$ cat config.mk
export PLATFORM = ihp-sg13g2
export DESIGN_NAME = fetch_redirect_ctrl_flat
export DESIGN_NICKNAME = d
export VERILOG_FILES = /design/src/rtl/fetch_redirect_ctrl_if.sv /design/src/rtl/fetch_redirect_ctrl.sv /design/src/flat_wrapper.sv
export SDC_FILE = /design/constraint.sdc
export NUM_CORES = 1
export LEC_CHECK = 0
export ABC_AREA = 1
export BUFFER_PORTS_ARGS = -buffer_cell sg13g2_buf_1
export CORE_ASPECT_RATIO = 0.9
export CORE_MARGIN = 20
export CORE_UTILIZATION = 60
export DETAILED_ROUTE_END_ITERATION = 16
export GPL_TIMING_DRIVEN = 0
export MAX_ROUTING_LAYER = Metal4
export PLACE_DENSITY_LB_ADDON = 0.05
export SYNTH_ARGS = -nofsm -noshare
export SYNTH_HDL_FRONTEND = slang
export SYNTH_SLANG_ARGS = --single-unit
export TNS_END_PERCENT = 1
$ cat constraint.sdc
create_clock -name clk -period 4.6 [get_ports clk]
set_input_delay 1.15 -clock clk [delete_from_list [all_inputs] [get_ports clk]]
set_output_delay 1.15 -clock clk [all_outputs]
set_load 0.01 [all_outputs]
$ cat src/rtl/fetch_redirect_ctrl_if.sv
// rtl/fetch_redirect_ctrl_if.sv - fetch redirect control bundle: predictor, EX resolve, PC and status signals.
interface fetch_redirect_ctrl_if;
  logic        stall;
  logic        pred_sel;
  logic        pred_taken;
  logic [31:0] pred_target;
  logic [31:0] pred_fallthru;
  logic        res_valid;
  logic        res_taken;
  logic [31:0] res_target;
  logic        jump_valid;
  logic [31:0] jump_target;
  logic [31:0] pc;
  logic        mispredict;
  logic        flush_if_id;
  logic        flush_id_ex;
  logic [31:0] branch_cnt;
  logic [31:0] mispred_cnt;
  logic        track_err;

  modport master (
    output stall, pred_sel, pred_taken, pred_target, pred_fallthru,
           res_valid, res_taken, res_target, jump_valid, jump_target,
    input  pc, mispredict, flush_if_id, flush_id_ex, branch_cnt, mispred_cnt, track_err
  );

  modport slave (
    input  stall, pred_sel, pred_taken, pred_target, pred_fallthru,
           res_valid, res_taken, res_target, jump_valid, jump_target,
    output pc, mispredict, flush_if_id, flush_id_ex, branch_cnt, mispred_cnt, track_err
  );
endinterface

$ cat src/rtl/fetch_redirect_ctrl.sv
// rtl/fetch_redirect_ctrl.sv - fetch PC owner with prediction tracker, mispredict recovery and branch counters.
module fetch_redirect_ctrl #(
  parameter logic [31:0] RESET_PC       = 32'h0000_0000,
  parameter int          RESOLVE_STAGES = 2
) (
  input  logic                  clk,
  input  logic                  rst,
  fetch_redirect_ctrl_if.slave  bus
);

  typedef struct packed {
    logic        v;
    logic        t;
    logic [31:0] tgt;
    logic [31:0] ft;
  } trk_t;

  trk_t        r_trk [RESOLVE_STAGES];
  logic [31:0] r_pc;
  logic [31:0] r_branch_cnt;
  logic [31:0] r_mispred_cnt;
  logic        r_track_err;

  trk_t        w_head;
  trk_t        w_fetch;
  logic        w_head_hit;
  logic        w_mispredict;
  logic        w_flush;
  logic [31:0] w_recover_pc;
  logic [31:0] w_next_pc;

  assign w_head       = r_trk[RESOLVE_STAGES-1];
  assign w_fetch      = '{v: bus.pred_sel, t: bus.pred_taken, tgt: bus.pred_target, ft: bus.pred_fallthru};
  assign w_head_hit   = bus.res_valid & w_head.v;
  // A taken branch is also wrong if it went somewhere other than where we fetched.
  assign w_mispredict = w_head_hit &
                        ((bus.res_taken != w_head.t) |
                         (bus.res_taken & (bus.res_target != w_head.tgt)));
  assign w_flush      = w_mispredict | bus.jump_valid;
  assign w_recover_pc = bus.res_taken ? bus.res_target : w_head.ft;

  always_comb begin
    w_next_pc = r_pc + 32'd4;
    if (w_mispredict)        w_next_pc = w_recover_pc;
    else if (bus.jump_valid) w_next_pc = bus.jump_target;
    else if (bus.stall)      w_next_pc = r_pc;
    else if (bus.pred_sel)   w_next_pc = bus.pred_target;
  end

  always_ff @(posedge clk) begin
    if (rst) begin
      r_pc          <= RESET_PC;
      r_branch_cnt  <= '0;
      r_mispred_cnt <= '0;
      r_track_err   <= 1'b0;
      for (int i = 0; i < RESOLVE_STAGES; i++) r_trk[i] <= '0;
    end else begin
      r_pc <= w_next_pc;
      if (w_head_hit && (r_branch_cnt != '1))   r_branch_cnt  <= r_branch_cnt + 32'd1;
      if (w_mispredict && (r_mispred_cnt != '1)) r_mispred_cnt <= r_mispred_cnt + 32'd1;
      if (bus.res_valid && !w_head.v)            r_track_err   <= 1'b1;
      // A redirect kills every younger fetch, so it wins over a stall.
      if (w_flush) begin
        for (int i = 0; i < RESOLVE_STAGES; i++) r_trk[i].v <= 1'b0;
      end else if (!bus.stall) begin
        for (int i = RESOLVE_STAGES-1; i > 0; i--) r_trk[i] <= r_trk[i-1];
        r_trk[0] <= w_fetch;
      end
    end
  end

  assign bus.pc          = r_pc;
  assign bus.mispredict  = w_mispredict;
  assign bus.flush_if_id = w_flush;
  assign bus.flush_id_ex = w_flush;
  assign bus.branch_cnt  = r_branch_cnt;
  assign bus.mispred_cnt = r_mispred_cnt;
  assign bus.track_err   = r_track_err;

endmodule

$ cat src/flat_wrapper.sv
// flat-port wrapper written by rule: the top's interface ports become plain ports
module fetch_redirect_ctrl_flat 
#(
  parameter logic [31:0] RESET_PC       = 32'h0000_0000,
  parameter int          RESOLVE_STAGES = 2
)
  (clk, rst, bus_stall, bus_pred_sel, bus_pred_taken, bus_pred_target, bus_pred_fallthru, bus_res_valid, bus_res_taken, bus_res_target, bus_jump_valid, bus_jump_target, bus_pc, bus_mispredict, bus_flush_if_id, bus_flush_id_ex, bus_branch_cnt, bus_mispred_cnt, bus_track_err);
  fetch_redirect_ctrl_if bus_i ();
  input  logic clk;
  input  logic rst;
  input wire logic [$bits(bus_i.stall)-1:0] bus_stall;
  input wire logic [$bits(bus_i.pred_sel)-1:0] bus_pred_sel;
  input wire logic [$bits(bus_i.pred_taken)-1:0] bus_pred_taken;
  input wire logic [$bits(bus_i.pred_target)-1:0] bus_pred_target;
  input wire logic [$bits(bus_i.pred_fallthru)-1:0] bus_pred_fallthru;
  input wire logic [$bits(bus_i.res_valid)-1:0] bus_res_valid;
  input wire logic [$bits(bus_i.res_taken)-1:0] bus_res_taken;
  input wire logic [$bits(bus_i.res_target)-1:0] bus_res_target;
  input wire logic [$bits(bus_i.jump_valid)-1:0] bus_jump_valid;
  input wire logic [$bits(bus_i.jump_target)-1:0] bus_jump_target;
  output wire logic [$bits(bus_i.pc)-1:0] bus_pc;
  output wire logic [$bits(bus_i.mispredict)-1:0] bus_mispredict;
  output wire logic [$bits(bus_i.flush_if_id)-1:0] bus_flush_if_id;
  output wire logic [$bits(bus_i.flush_id_ex)-1:0] bus_flush_id_ex;
  output wire logic [$bits(bus_i.branch_cnt)-1:0] bus_branch_cnt;
  output wire logic [$bits(bus_i.mispred_cnt)-1:0] bus_mispred_cnt;
  output wire logic [$bits(bus_i.track_err)-1:0] bus_track_err;
  assign bus_i.stall = bus_stall;
  assign bus_i.pred_sel = bus_pred_sel;
  assign bus_i.pred_taken = bus_pred_taken;
  assign bus_i.pred_target = bus_pred_target;
  assign bus_i.pred_fallthru = bus_pred_fallthru;
  assign bus_i.res_valid = bus_res_valid;
  assign bus_i.res_taken = bus_res_taken;
  assign bus_i.res_target = bus_res_target;
  assign bus_i.jump_valid = bus_jump_valid;
  assign bus_i.jump_target = bus_jump_target;
  assign bus_pc = bus_i.pc;
  assign bus_mispredict = bus_i.mispredict;
  assign bus_flush_if_id = bus_i.flush_if_id;
  assign bus_flush_id_ex = bus_i.flush_id_ex;
  assign bus_branch_cnt = bus_i.branch_cnt;
  assign bus_mispred_cnt = bus_i.mispred_cnt;
  assign bus_track_err = bus_i.track_err;
  fetch_redirect_ctrl #(.RESET_PC(RESET_PC), .RESOLVE_STAGES(RESOLVE_STAGES)) u_core (.clk(clk), .rst(rst), .bus(bus_i));
endmodule
### Yosys cells after proc, flatten, opt, wreduce, memory -nomap -nowiden

Memory sizes are Yosys's and may differ from the RTL's.
Index checks and enable logic that the tools add are counted.

| storage, ports and cells | value |
|---|---|
| output and inout port bits | 100 |
| memory bits (writable) | 132 |
| bits in latches | 0 |
| bits of input ports | 136 |
| bits in read-only memories | 0 |
| memories kept | 1 |
| register bits | 97 |
| word-level logic and storage cells | 48 |

| operators by class | value |
|---|---|
| divide/modulo/power cells | 0 |
| multiply operators | 0 |
| mux-type cells | 20 |
| eq/ne operators | 5 |
| reductions and logical operators | 4 |
| order comparisons | 0 |
| bitwise gates (word level) | 11 |
| shifts and indexed selects | 0 |
| $add $sub $neg | 3 |

Memory list:

| name | words | bits a word | read ports | clocked after memory_dff | write ports | RTL line | source |
|---|---|---|---|---|---|---|---|
| u_core.r_trk | 2 | 66 | 2 | 0 | 2 | fetch_redirect_ctrl.sv:18 | `trk_t r_trk [RESOLVE_STAGES];` |

Operator list:

| kind | number |
|---|---|
| $mux 32 | 5 |
| $mux 65 | 2 |
| $add 32x1->32 const B | 2 |
| $ne 32x32->1 const B | 2 |
| $add 32x3->32 const B | 1 |
| $ne 32x32->1 | 1 |
| $mux 1 | 13 |
| $or 1x1->1 | 8 |
| $and 1x1->1 | 3 |
| $logic_and 1x1->1 | 3 |
| $ne 3x1->1 const B | 1 |
| $logic_not 1->1 | 1 |
| $ne 1x1->1 | 1 |

### Longest topological paths before layout

Gate-level depths: netlist of run 1.
An unclocked memory read counts as a cell.

| logic depth | value |
|---|---|
| depth after elaboration | 11 |
| mapped depth | 24 |
| mapped depth without buffers | 24 |

### Worst setup path before layout of run 1

OpenSTA, ideal clock, no wires.

| timing path | value |
|---|---|
| path kind | input port to output port |
| start | input bus_res_taken |
| end | output bus_flush_if_id |
| data required time | 3.450 ns |
| buffers on the path | 3 |
| slack | 1.124 ns |
| data arrival time | 2.326 ns |
| stages | 12 |
| cell sequence | buf_1 -> nand2_1 -> nor4_1 -> nand4_1 -> nor4_1 -> nand4_1 -> nand2_1 -> buf_1 -> inv_1 -> nor2_1 -> inv_1 -> buf_1 |

| between the ends | value |
|---|---|
| longest elaborated chain between the ends | 4 |
| elaborated cells on any way between the ends | 5 |
| classes of those cells | 1 x eq/ne; 4 x bitwise |

RTL lines:

| item | RTL line | source |
|---|---|---|
| start: declaration | flat_wrapper.sv:17 | `input wire logic [$bits(bus_i.res_taken)-1:0] bus_res_taken;` |
| $ne 1x1->1 / $and 1x1->1 (equally long branches) | fetch_redirect_ctrl.sv:37, fetch_redirect_ctrl.sv:38 |  |
| $or 1x1->1 * | fetch_redirect_ctrl.sv:37 | `((bus.res_taken != w_head.t) \|` |
| $and 1x1->1 * | fetch_redirect_ctrl.sv:36 | `assign w_mispredict = w_head_hit &` |
| $or 1x1->1 * | fetch_redirect_ctrl.sv:39 | `assign w_flush = w_mispredict \| bus.jump_valid;` |
| end: declaration | flat_wrapper.sv:23 | `output wire logic [$bits(bus_i.flush_if_id)-1:0] bus_flush_if_id;` |

Every way passes the cells marked *; elsewhere a longest branch is shown, timed or not.

### Worst setup path after layout of run 1

| timing path | value |
|---|---|
| start | input bus_res_target[15] |
| end | output bus_mispredict |

| between the ends | value |
|---|---|
| longest elaborated chain between the ends | 4 |

RTL lines:

| item | RTL line | source |
|---|---|---|
| start: declaration | flat_wrapper.sv:18 | `input wire logic [$bits(bus_i.res_target)-1:0] bus_res_target;` |
| $ne 32x32->1 | fetch_redirect_ctrl.sv:38 | `(bus.res_taken & (bus.res_target != w_head.tgt)));` |
| $and 1x1->1 | fetch_redirect_ctrl.sv:38 |  |
| $or 1x1->1 | fetch_redirect_ctrl.sv:37 |  |
| $and 1x1->1 | fetch_redirect_ctrl.sv:36 |  |
| end: declaration | flat_wrapper.sv:22 | `output wire logic [$bits(bus_i.mispredict)-1:0] bus_mispredict;` |

Every way passes these cells.

==> results.json, run 1 <==
{
  "final-hold-violation-count": 0,
  "ys_ff_latch": 229,
  "vias": 12100,
  "syn_area_per_cell_sq_um": 14.2,
  "fin_setup_tns_ns": 0,
  "relSlewSlack_pct": 83.2,
  "max_freq_mhz": 225,
  "end_kind": "output port",
  "via_per_inst": 5.72,
  "setup_violations": 0,
  "first_pass_iters": 5,
  "htreeDepth": 3,
  "critPathRequiredTime_ns": 3.45,
  "cp.arrival_ns": 3.29,
  "drt-metal2-wl_mm": 26.8,
  "gr-total-overflow": 0,
  "slew_viol_final": 0,
  "fin_total_pwr_mw": 4.89,
  "avgRoutedWirePerCell_um": 28.0,
  "grt_pass1_wl_mm": 87.1,
  "metal4_length_mm": 4.37,
  "power_frac_comb_pct": 6.2,
  "syn_to_final_growth_pct": 25.5,
  "clockRootBuffer": "buf_8",
  "portBuffers": 232,
  "worst_ir_drop_vdd_uv": 3510,
  "p_clk_share_pct": 36.3,
  "r2r_cells": 20,
  "wl_metal3_mm": 27.9,
  "pwr_density_cell_mw_per_mm2": 178,
  "core.rowCount": 47,
  "synth.most_common_cell": "inv_1",
  "n_tap_cell": 0,
  "drv_cap": 0,
  "synth_cell_type_count": 32,
  "cts_buffers": 38,
  "coreArea_sq_mm": 0.0356,
  "rsz0062_at_grt": "no",
  "synth_ff_type": "dfrbpq_1",
  "drc": 0,
  "n_antenna_cell": 0,
  "r2r_start": "u_core.r_trk[0][113]",
  "status": "completed",
  "hpwl_mm": 49.0,
  "seq_power_share_pct": 57.5,
  "synth_seq_area_share_pct": 51.3,
  "whs_endpoint": "u_core.r_trk[0][48]",
  "fin_nets": 2246,
  "worstSetupPathType": "in2out",
  "antenna_found_initial": 0,
  "tritoncts": "built",
  "power.switching_mw": 0.847,
  "internal_power_mw": 4.04,
  "holdWs_ns": 0.286,
  "start_util_pct": 61.3,
  "drive_gt1_share_pct": 3.79,
  "swShare_pct": 17.3,
  "rrSetupSlack_ns": 1.07,
  "grt_start_max_net_pins": 9,
  "dieArea_sq_mm": 0.0533,
  "synth_area_sq_mm": 0.0219,
  "yosysTopAreaCell": "dfrbpq_1",
  "synthTopCellsByArea": "dfrbpq_1 51%, o21ai_1 9.6%, nand2_1 8.6%, inv_1 6.6%, a21oi_1 4.5%",
  "p_leak_nw": 648,
  "r2r-end": "u_core.bus.pc[20]",
  "grtUsageTotal_pct": 20.1,
  "dp_cells": 2068,
  "holdPathStages": 2,
  "clkLatencyLatePin_ns": 0.30,
  "gp_congestion": 0.767,
  "dieWidth_um": 241,
  "synth_top_cell_area_share_pct": 51.3,
  "clkTransAtPathRegs_ns": 0.02,
  "hold_class": "reg2reg",
  "drv_fanout": 0,
  "crit_fanout": 8,
  "wirelength_mm": 59.1,
  "cts_resized": 0,
  "finalCriticalPeriod_ns": 4.44,
  "finalNonFillerCells": 2112,
  "cts_buffer_depth": 3,
  "grt_pass1_vias": 12000,
  "io_pins": 236,
  "synth_cells": 1536,
  "ys_warn_count": 1,
  "cp-start-kind": "input port",
  "fp.dieH_um": 221,
  "post-route-util_pct": 76.9,
  "drt_iter0_drc": 1015,
  "clock_skew_ns": 0.0197,
  "ys_top_cells_by_count": "265 x inv_1, 260 x nand2_1, 232 x o21ai_1",
  "fin_crit_sh_pct": 96.6,
  "ant_nets": 0,
  "tightest_slew_ns": 0.421,
  "cts_sinks": 229,
  "min_from": "u_core.r_trk[0][48]"
}
[layout make-up]
cell class	instances	area (sq um)
plain buffers	77	693
clock buffers	42	1690
fillers	1667	8220
inverters	270	1480
multi-input cells	959	8460
flip-flops and latches	229	11200
tie cells	229	1660
repair buffers	306	2220
[cell usage in the layout, fill, tap and decap left out, types with 16 or more instances in the layout]
cell type | synthesis | layout
a21oi_1 | 108 | 108
a22oi_1 | 16 | 16
buf_1 | 67 | 372
buf_16 | 0 | 32
buf_8 | 8 | 18
dfrbpq_1 | 229 | 229
inv_1 | 265 | 265
nand2_1 | 260 | 260
nand2b_1 | 23 | 23
nand3_1 | 35 | 35
nand4_1 | 23 | 23
nor2_1 | 111 | 111
nor3_1 | 51 | 51
o21ai_1 | 232 | 232
tiehi | 1 | 229
[logic make-up after synthesis]
kind of cell	synth area share, %
AOI/OAI and AO/OA	16.0
xor gates and xnor gates	1.53
buffers and inverters	9.95
DFF	51.3
muxes	0.249
other	0.0332
and+or+nand+nor	20.9
[worst max-delay path by stage]
stage | startpoint | end | slack, ns | cells past startpoint
floorplan | bus_res_taken | bus_flush_if_id | 1.12 | 12
global placement | bus_res_target[15] | bus_mispredict | 0.21 | 13
detailed placement | bus_res_target[17] | u_core.bus.pc[20] | 0.14 | 20
CTS | bus_res_target[15] | bus_mispredict | 0.22 | 14
global route | bus_res_target[15] | bus_mispredict | 0.04 | 15
finish | bus_res_target[15] | bus_mispredict | 0.16 | 15
[sequential cells by signal (all words and copies together) (netlist names)]
name / count
u_core.bus.branch_cnt: 32
u_core.bus.mispred_cnt: 32
u_core.bus.pc: 32
u_core.bus.track_err: 1
u_core.r_trk: 132
[what timing repair did]
action | CTS | global route
setup endpoints to repair | 0 | 1
setup buffers | 0 | 2
hold buffers | 0 | 0
[per-stage QoR]
step	area, sq um	setup slack, ns
floorplan	23500	1.12
global placement	25200	0.207
detailed placement	25700	0.144
CTS	27400	0.216
global route	27400	0.0373
finish	27400	0.158
[critical path, stage by stage]
cell     delay, ns
buf_1         0.10
xnor2_1       0.13
nand2_1       0.14
nor4_1        0.14
nand4_1       0.17
nor4_1        0.22
nand4_1       0.17
buf_2         0.13
nand2_1       0.04
buf_1         0.17
inv_1         0.07
buf_1         0.13
buf_1         0.23
buf_1         0.18
buf_1         0.12
[power by group through the flow]
stage          clock network, mW  registers, mW  logic [mW]
3_5_place_dp                   0           2.83       0.291
2_1_floorplan                  0           2.83       0.159
4_1_cts                     1.77           2.81       0.293
5_1_grt                     1.84           2.81       0.333
6_report                    1.78           2.81       0.304
3_3_place_gp                   0           2.83       0.269
[per-layer routing]
metal	vias up	share of wire, %	track usage [%]
Metal1	6052	-	-
Metal2	5349	45	33.9
Metal3	675	47	24.2
Metal4	0	7.4	0.983
Metal5	-	0	-
Note: power is estimated with default switching activity, not from simulation.
==> run 2, diff against run 1 <==
- REMOVE_ABC_BUFFERS: unset -> 1
==> run 2 against run 1 <==
- first-iteration DRC count fell by 26%
- clock skew decreased by 0.010 ns
- worst setup slack better by 0.022 ns
- combinational power is 6.9% lower
- power shrank 0.58%
- cell area decreased by 1.1%
- critical path type unchanged
- highest routed layer unchanged
==> results.json, run 2 (synthesis gave the netlist of run 1 again) <==
{
  "status": "completed",
  "holdPathStages": 2,
  "whs_endpoint": "u_core.bus.track_err",
  "detailed_place.area_sq_mm": 0.0254,
  "critPathRequiredTime_ns": 3.45,
  "min_from": "u_core.bus.track_err",
  "final_area_sq_mm": 0.0271,
  "crit_slowest_cell": "buf_1",
  "p_clk_share_pct": 36.4,
  "ant_nets": 0,
  "layout_commonest_cell": "buf_1",
  "finalCriticalPeriod_ns": 4.42,
  "post-route-util_pct": 76.1,
  "cts_buffers": 38,
  "top_register": "u_core.r_trk",
  "cp-start-kind": "input port",
  "max_freq_mhz": 226,
  "cpMostUsedCell": "buf_1",
  "drc": 0,
  "p_leak_nw": 667,
  "dieWidth_um": 241,
  "swShare_pct": 17.0,
  "via_per_inst": 5.58,
  "grt_pass1_wl_mm": 81.1,
  "cts_sinks": 229,
  "slowest_delay_ns": 0.21,
  "grtUsageTotal_pct": 18.3,
  "crit_family": "buffers and inverters",
  "vias": 11600,
  "cts_hold_buf": 0,
  "syn_to_final_growth_pct": 24.0,
  "setup_violations": 0,
  "fin_nets": 2216,
  "internal_power_mw": 4.04,
  "wirelength_mm": 54.1,
  "cp_cell_sequence": "buf_1 -> buf_4 -> nand2_1 -> nor4_1 -> nand4_1 -> nor4_2 -> nand4_1 -> nand2_2 -> inv_1 -> buf_1 -> buf_2 -> nor2_2 -> inv_2 -> buf_1",
  "r2r-end": "u_core.bus.pc[19]",
  "rsz0062_at_grt": "no",
  "tritoncts": "built",
  "coreArea_sq_mm": 0.0356,
  "drive_gt1_share_pct": 3.89,
  "largest_register_ffs": 132,
  "cp.arrival_ns": 3.27,
  "dieArea_sq_mm": 0.0533,
  "r2r_start": "u_core.r_trk[0][106]",
  "grt_pass1_vias": 11600,
  "clkTransAtPathRegs_ns": 0.02,
  "r2r_cells": 20,
  "hpwl_mm": 43.5,
  "hold_class": "reg2reg",
  "worstSetupPathType": "in2out",
  "seq_power_share_pct": 57.8,
  "clock_skew_ns": 0.00931,
  "fin_crit_sh_pct": 96.1,
  "relSlewSlack_pct": 86.6,
  "power.switching_mw": 0.825,
  "place_ws_ns": -1.09,
  "rrSetupSlack_ns": 1.12,
  "n_tap_cell": 0,
  "gr-total-overflow": 0,
  "drt_iter0_drc": 753,
  "first_pass_iters": 4,
  "crit_fanout": 8,
  "power_frac_comb_pct": 5.8,
  "grt_start_max_net_pins": 9,
  "worst_ir_drop_vdd_uv": 3770,
  "clockRootBuffer": "buf_8",
  "portBuffers": 235,
  "io_pins": 236,
  "avgRoutedWirePerCell_um": 26.0,
  "end_kind": "output port",
  "dp_cells": 2038,
  "clkLatencyLatePin_ns": 0.29,
  "crit_buf_inv": 7,
  "start_util_pct": 61.3,
  "cts_buffer_depth": 3,
  "final_cell_mix": "347 x buf_1, 264 x inv_1, 259 x nand2_1",
  "tightest_slew_ns": 0.337,
  "layout_setup_ws_ns": 0.181,
  "slew_viol_final": 0,
  "antenna_found_initial": 0,
  "final-hold-violation-count": 0,
  "finalNonFillerCells": 2082,
  "gp_congestion": 0.704,
  "core.rowCount": 47,
  "drv_fanout": 0,
  "fp.dieH_um": 221,
  "htreeDepth": 3,
  "n_antenna_cell": 0,
  "drv_cap": 0,
  "pwr_density_cell_mw_per_mm2": 179
}
run 2: changes by cell type in the layout (fill, tap and decap cells not counted), sizes merged:
| cell | previous run | this run |
|---|---|---|
| buf | 425 | 395 |
run 2: power groups by stage:
stage / registers [mW] / logic, mW / clock network [mW]
floorplan: 2.83 / 0.138 / 0
global route: 2.81 / 0.316 / 1.84
finish: 2.81 / 0.283 / 1.77
global placement: 2.83 / 0.255 / 0
CTS: 2.81 / 0.275 / 1.77
detailed placement: 2.83 / 0.272 / 0
run 2: layout make-up:
class | count | area [sq um]
timing repair buffer | 353 | 2580
tie | 229 | 1660
fill | 1666 | 8530
multi-input combinational | 959 | 8490
sequential | 229 | 11200
clock buffer | 42 | 1690
inverter | 270 | 1480
run 2: what timing repair did:
action	in CTS	in global routing
setup endpoints to repair	77	12
resized for setup	11	2
pin swaps	0	1
gates cloned	0	0
setup buffers	0	4
run 2: worst max-delay path by stage:
stage,start,endpoint,slack [ns],cells past startpoint
after floorplan,bus_res_target[16],u_core.r_trk[0][0],-0.96,14
after global placement,bus_res_taken,u_core.r_trk[0][6],-5.62,11
after detailed placement,bus_res_taken,u_core.bus.pc[18],-1.09,24
after CTS,bus_res_taken,bus_flush_if_id,0.05,15
after global routing,bus_res_taken,bus_flush_if_id,0.04,14
final,bus_res_taken,bus_flush_if_id,0.18,14
run 2: through the flow:
| stage | total power [mW] | hold WS (ns) | setup TNS (ns) |
|---|---|---|---|
| after floorplan | 2.96 | 0.267 | -125.19 |
| after global placement | 3.08 | 0.271 | -834.14 |
| after detailed placement | 3.10 | 0.278 | -53.63 |
| after CTS | 4.86 | 0.285 | 0 |
| after global routing | 4.97 | 0.300 | 0 |
| final | 4.86 | 0.280 | 0 |
run 2: tightest hold or removal path, cell delays in order (launching register included):
cell and delay [ns]:
dfrbpq_1 0.17, a21oi_1 0.04, nor2_1 0.03
run 2: layer usage:
metal | routed length, um | GRT usage (%) | vias up
Metal3 | 24700 | 21.2 | 394
Metal5 | 0 | - | -
Metal2 | 26800 | 32.2 | 5245
Metal4 | 2610 | 0.619 | 0
Metal1 | - | - | 5983
==> run 3, diff against run 2 <==
- BUFFER_PORTS_ARGS: -buffer_cell sg13g2_buf_1 -> -buffer_cell sg13g2_buf_2
==> run 3 against run 2 <==
- sequential cell count unchanged
- non-clock buffer count decreased by 6
- core utilization increased by 1.1 points
- critical path type is now in2reg
- critical path depth increased by 8
- die area unchanged
==> results.json, run 3 (synthesis gave the netlist of run 1 again) <==
{
  "holdWs_ns": 0.285,
  "drv_cap": 0,
  "wirelength_mm": 54.4,
  "gr-total-overflow": 0,
  "htreeDepth": 3,
  "final_cell_mix": "264 x inv_1, 259 x nand2_1, 239 x buf_2",
  "dieWidth_um": 241,
  "slew_viol_final": 0,
  "dieArea_sq_mm": 0.0533,
  "cts_hold_buf": 0,
  "r2r_start": "u_core.bus.branch_cnt[0]",
  "metal4_length_mm": 3.15,
  "status": "completed",
  "tightest_slew_ns": 0.376,
  "critPathRequiredTime_ns": 4.76,
  "first_pass_iters": 5,
  "fp.dieH_um": 221,
  "cp-start-kind": "input port",
  "io_pins": 236,
  "coreArea_sq_mm": 0.0356,
  "via_per_inst": 5.63,
  "grt_pass1_wl_mm": 81.4,
  "antenna_found_initial": 0,
  "n_tap_cell": 0,
  "worst_ir_drop_vdd_uv": 5400,
  "drt_iter0_drc": 691,
  "grt_start_max_net_pins": 9,
  "clockRootBuffer": "buf_8",
  "hpwl_mm": 43.7,
  "cts_buffers": 38,
  "avgRoutedWirePerCell_um": 26.2,
  "crit_path_start": "bus_res_taken",
  "gp_congestion": 0.704,
  "relSlewSlack_pct": 85.0,
  "worstSetupPathType": "in2reg",
  "crit_fanout": 8,
  "p_leak_nw": 664,
  "pwr_density_cell_mw_per_mm2": 177,
  "cp.arrival_ns": 4.57,
  "fin_nets": 2210,
  "syn_to_final_growth_pct": 25.8,
  "wl_metal3_mm": 24.4,
  "rrSetupSlack_ns": 1.10,
  "tritoncts": "built",
  "clkTransAtPathRegs_ns": 0.03,
  "clock_skew_ns": 0.00908,
  "min_from": "u_core.r_trk[0][88]",
  "n_antenna_cell": 0,
  "cts_sinks": 229,
  "post-route-util_pct": 77.1,
  "setup_violations": 0,
  "drc": 0,
  "fin_crit_sh_pct": 96.0,
  "grtUsageTotal_pct": 18.3,
  "final-hold-violation-count": 0,
  "top_register": "u_core.r_trk",
  "post-cts-setup-buffers": 0,
  "drv_fanout": 0,
  "end_kind": "flip-flop",
  "rsz0062_at_grt": "no",
  "portBuffers": 235,
  "cts_buffer_depth": 3,
  "layout_commonest_cell": "inv_1",
  "start_util_pct": 61.3,
  "ant_nets": 0,
  "max_freq_mhz": 226,
  "finalCriticalPeriod_ns": 4.42,
  "drt-metal2-wl_mm": 26.9,
  "clkLatencyLatePin_ns": 0.29,
  "drive_gt1_share_pct": 15.1,
  "hold_class": "reg2reg",
  "largest_register_ffs": 132,
  "grt_pass1_vias": 11500,
  "core.rowCount": 47,
  "vias": 11700
}
## run 3: through the flow
stage	total power [mW]	instances	setup WS [ns]	instance area, sq um	setup TNS [ns]
4_1_cts	4.87	2077	0.0901	27500	0
2_1_floorplan	2.96	1687	-0.963	22800	-125.19
6_report	4.87	2076	0.184	27500	0
3_5_place_dp	3.12	2036	-0.975	25800	-47.12
5_1_grt	4.98	2076	0.0683	27500	0
3_3_place_gp	3.10	1922	-4.91	25000	-699.31
## run 3: report_power, final
part | switching (mW) | internal [mW]
Sequential | 0.0317 | 2.78
Clock | 0.596 | 1.17
Combinational | 0.193 | 0.105
Total | 0.820 | 4.05
## run 3: worst paths after layout
check,to,cells after the start
setup / recovery,u_core.bus.pc[15],22
hold / removal,u_core.r_trk[0][88],2
setup reg to reg,u_core.bus.branch_cnt[25],23
hold reg to reg,u_core.r_trk[0][88],2
## run 3: per-layer routing
layer   part of all wire, %  vias up  GRT usage (%)
Metal1                    -     5971              -
Metal2                   49     5242           32.9
Metal3                   45      477           21.2
Metal4                  5.8        0         0.0826
Metal5                    0        -              -
## run 3: what timing repair did
| item | CTS | global route |
|---|---|---|
| resized for setup | 9 | 2 |
| pin swaps | 0 | 0 |
| setup endpoints to repair | 59 | 12 |
## run 3: final cells by class
type,instances,area (sq um)
sequential,229,11200
fill,1599,8150
clock buffer,42,1690
inverter,270,1490
tie,229,1660
timing repair buffer,347,2950
multi-input combinational,959,8490
## run 3: critical path: stages
cell,delay [ns]
buf_2,0.07
buf_1,0.15
buf_2,0.19
nand2_1,0.09
nor4_1,0.16
nand4_1,0.16
nor4_2,0.16
nand4_1,0.19
nand2_2,0.18
inv_4,0.11
buf_2,0.17
nor2_2,0.15
inv_1,0.19
nor2_2,0.17
inv_1,0.11
buf_1,0.23
nor2_2,0.15
buf_2,0.19
inv_1,0.07
buf_1,0.22
buf_2,0.21
o21ai_1,0.11
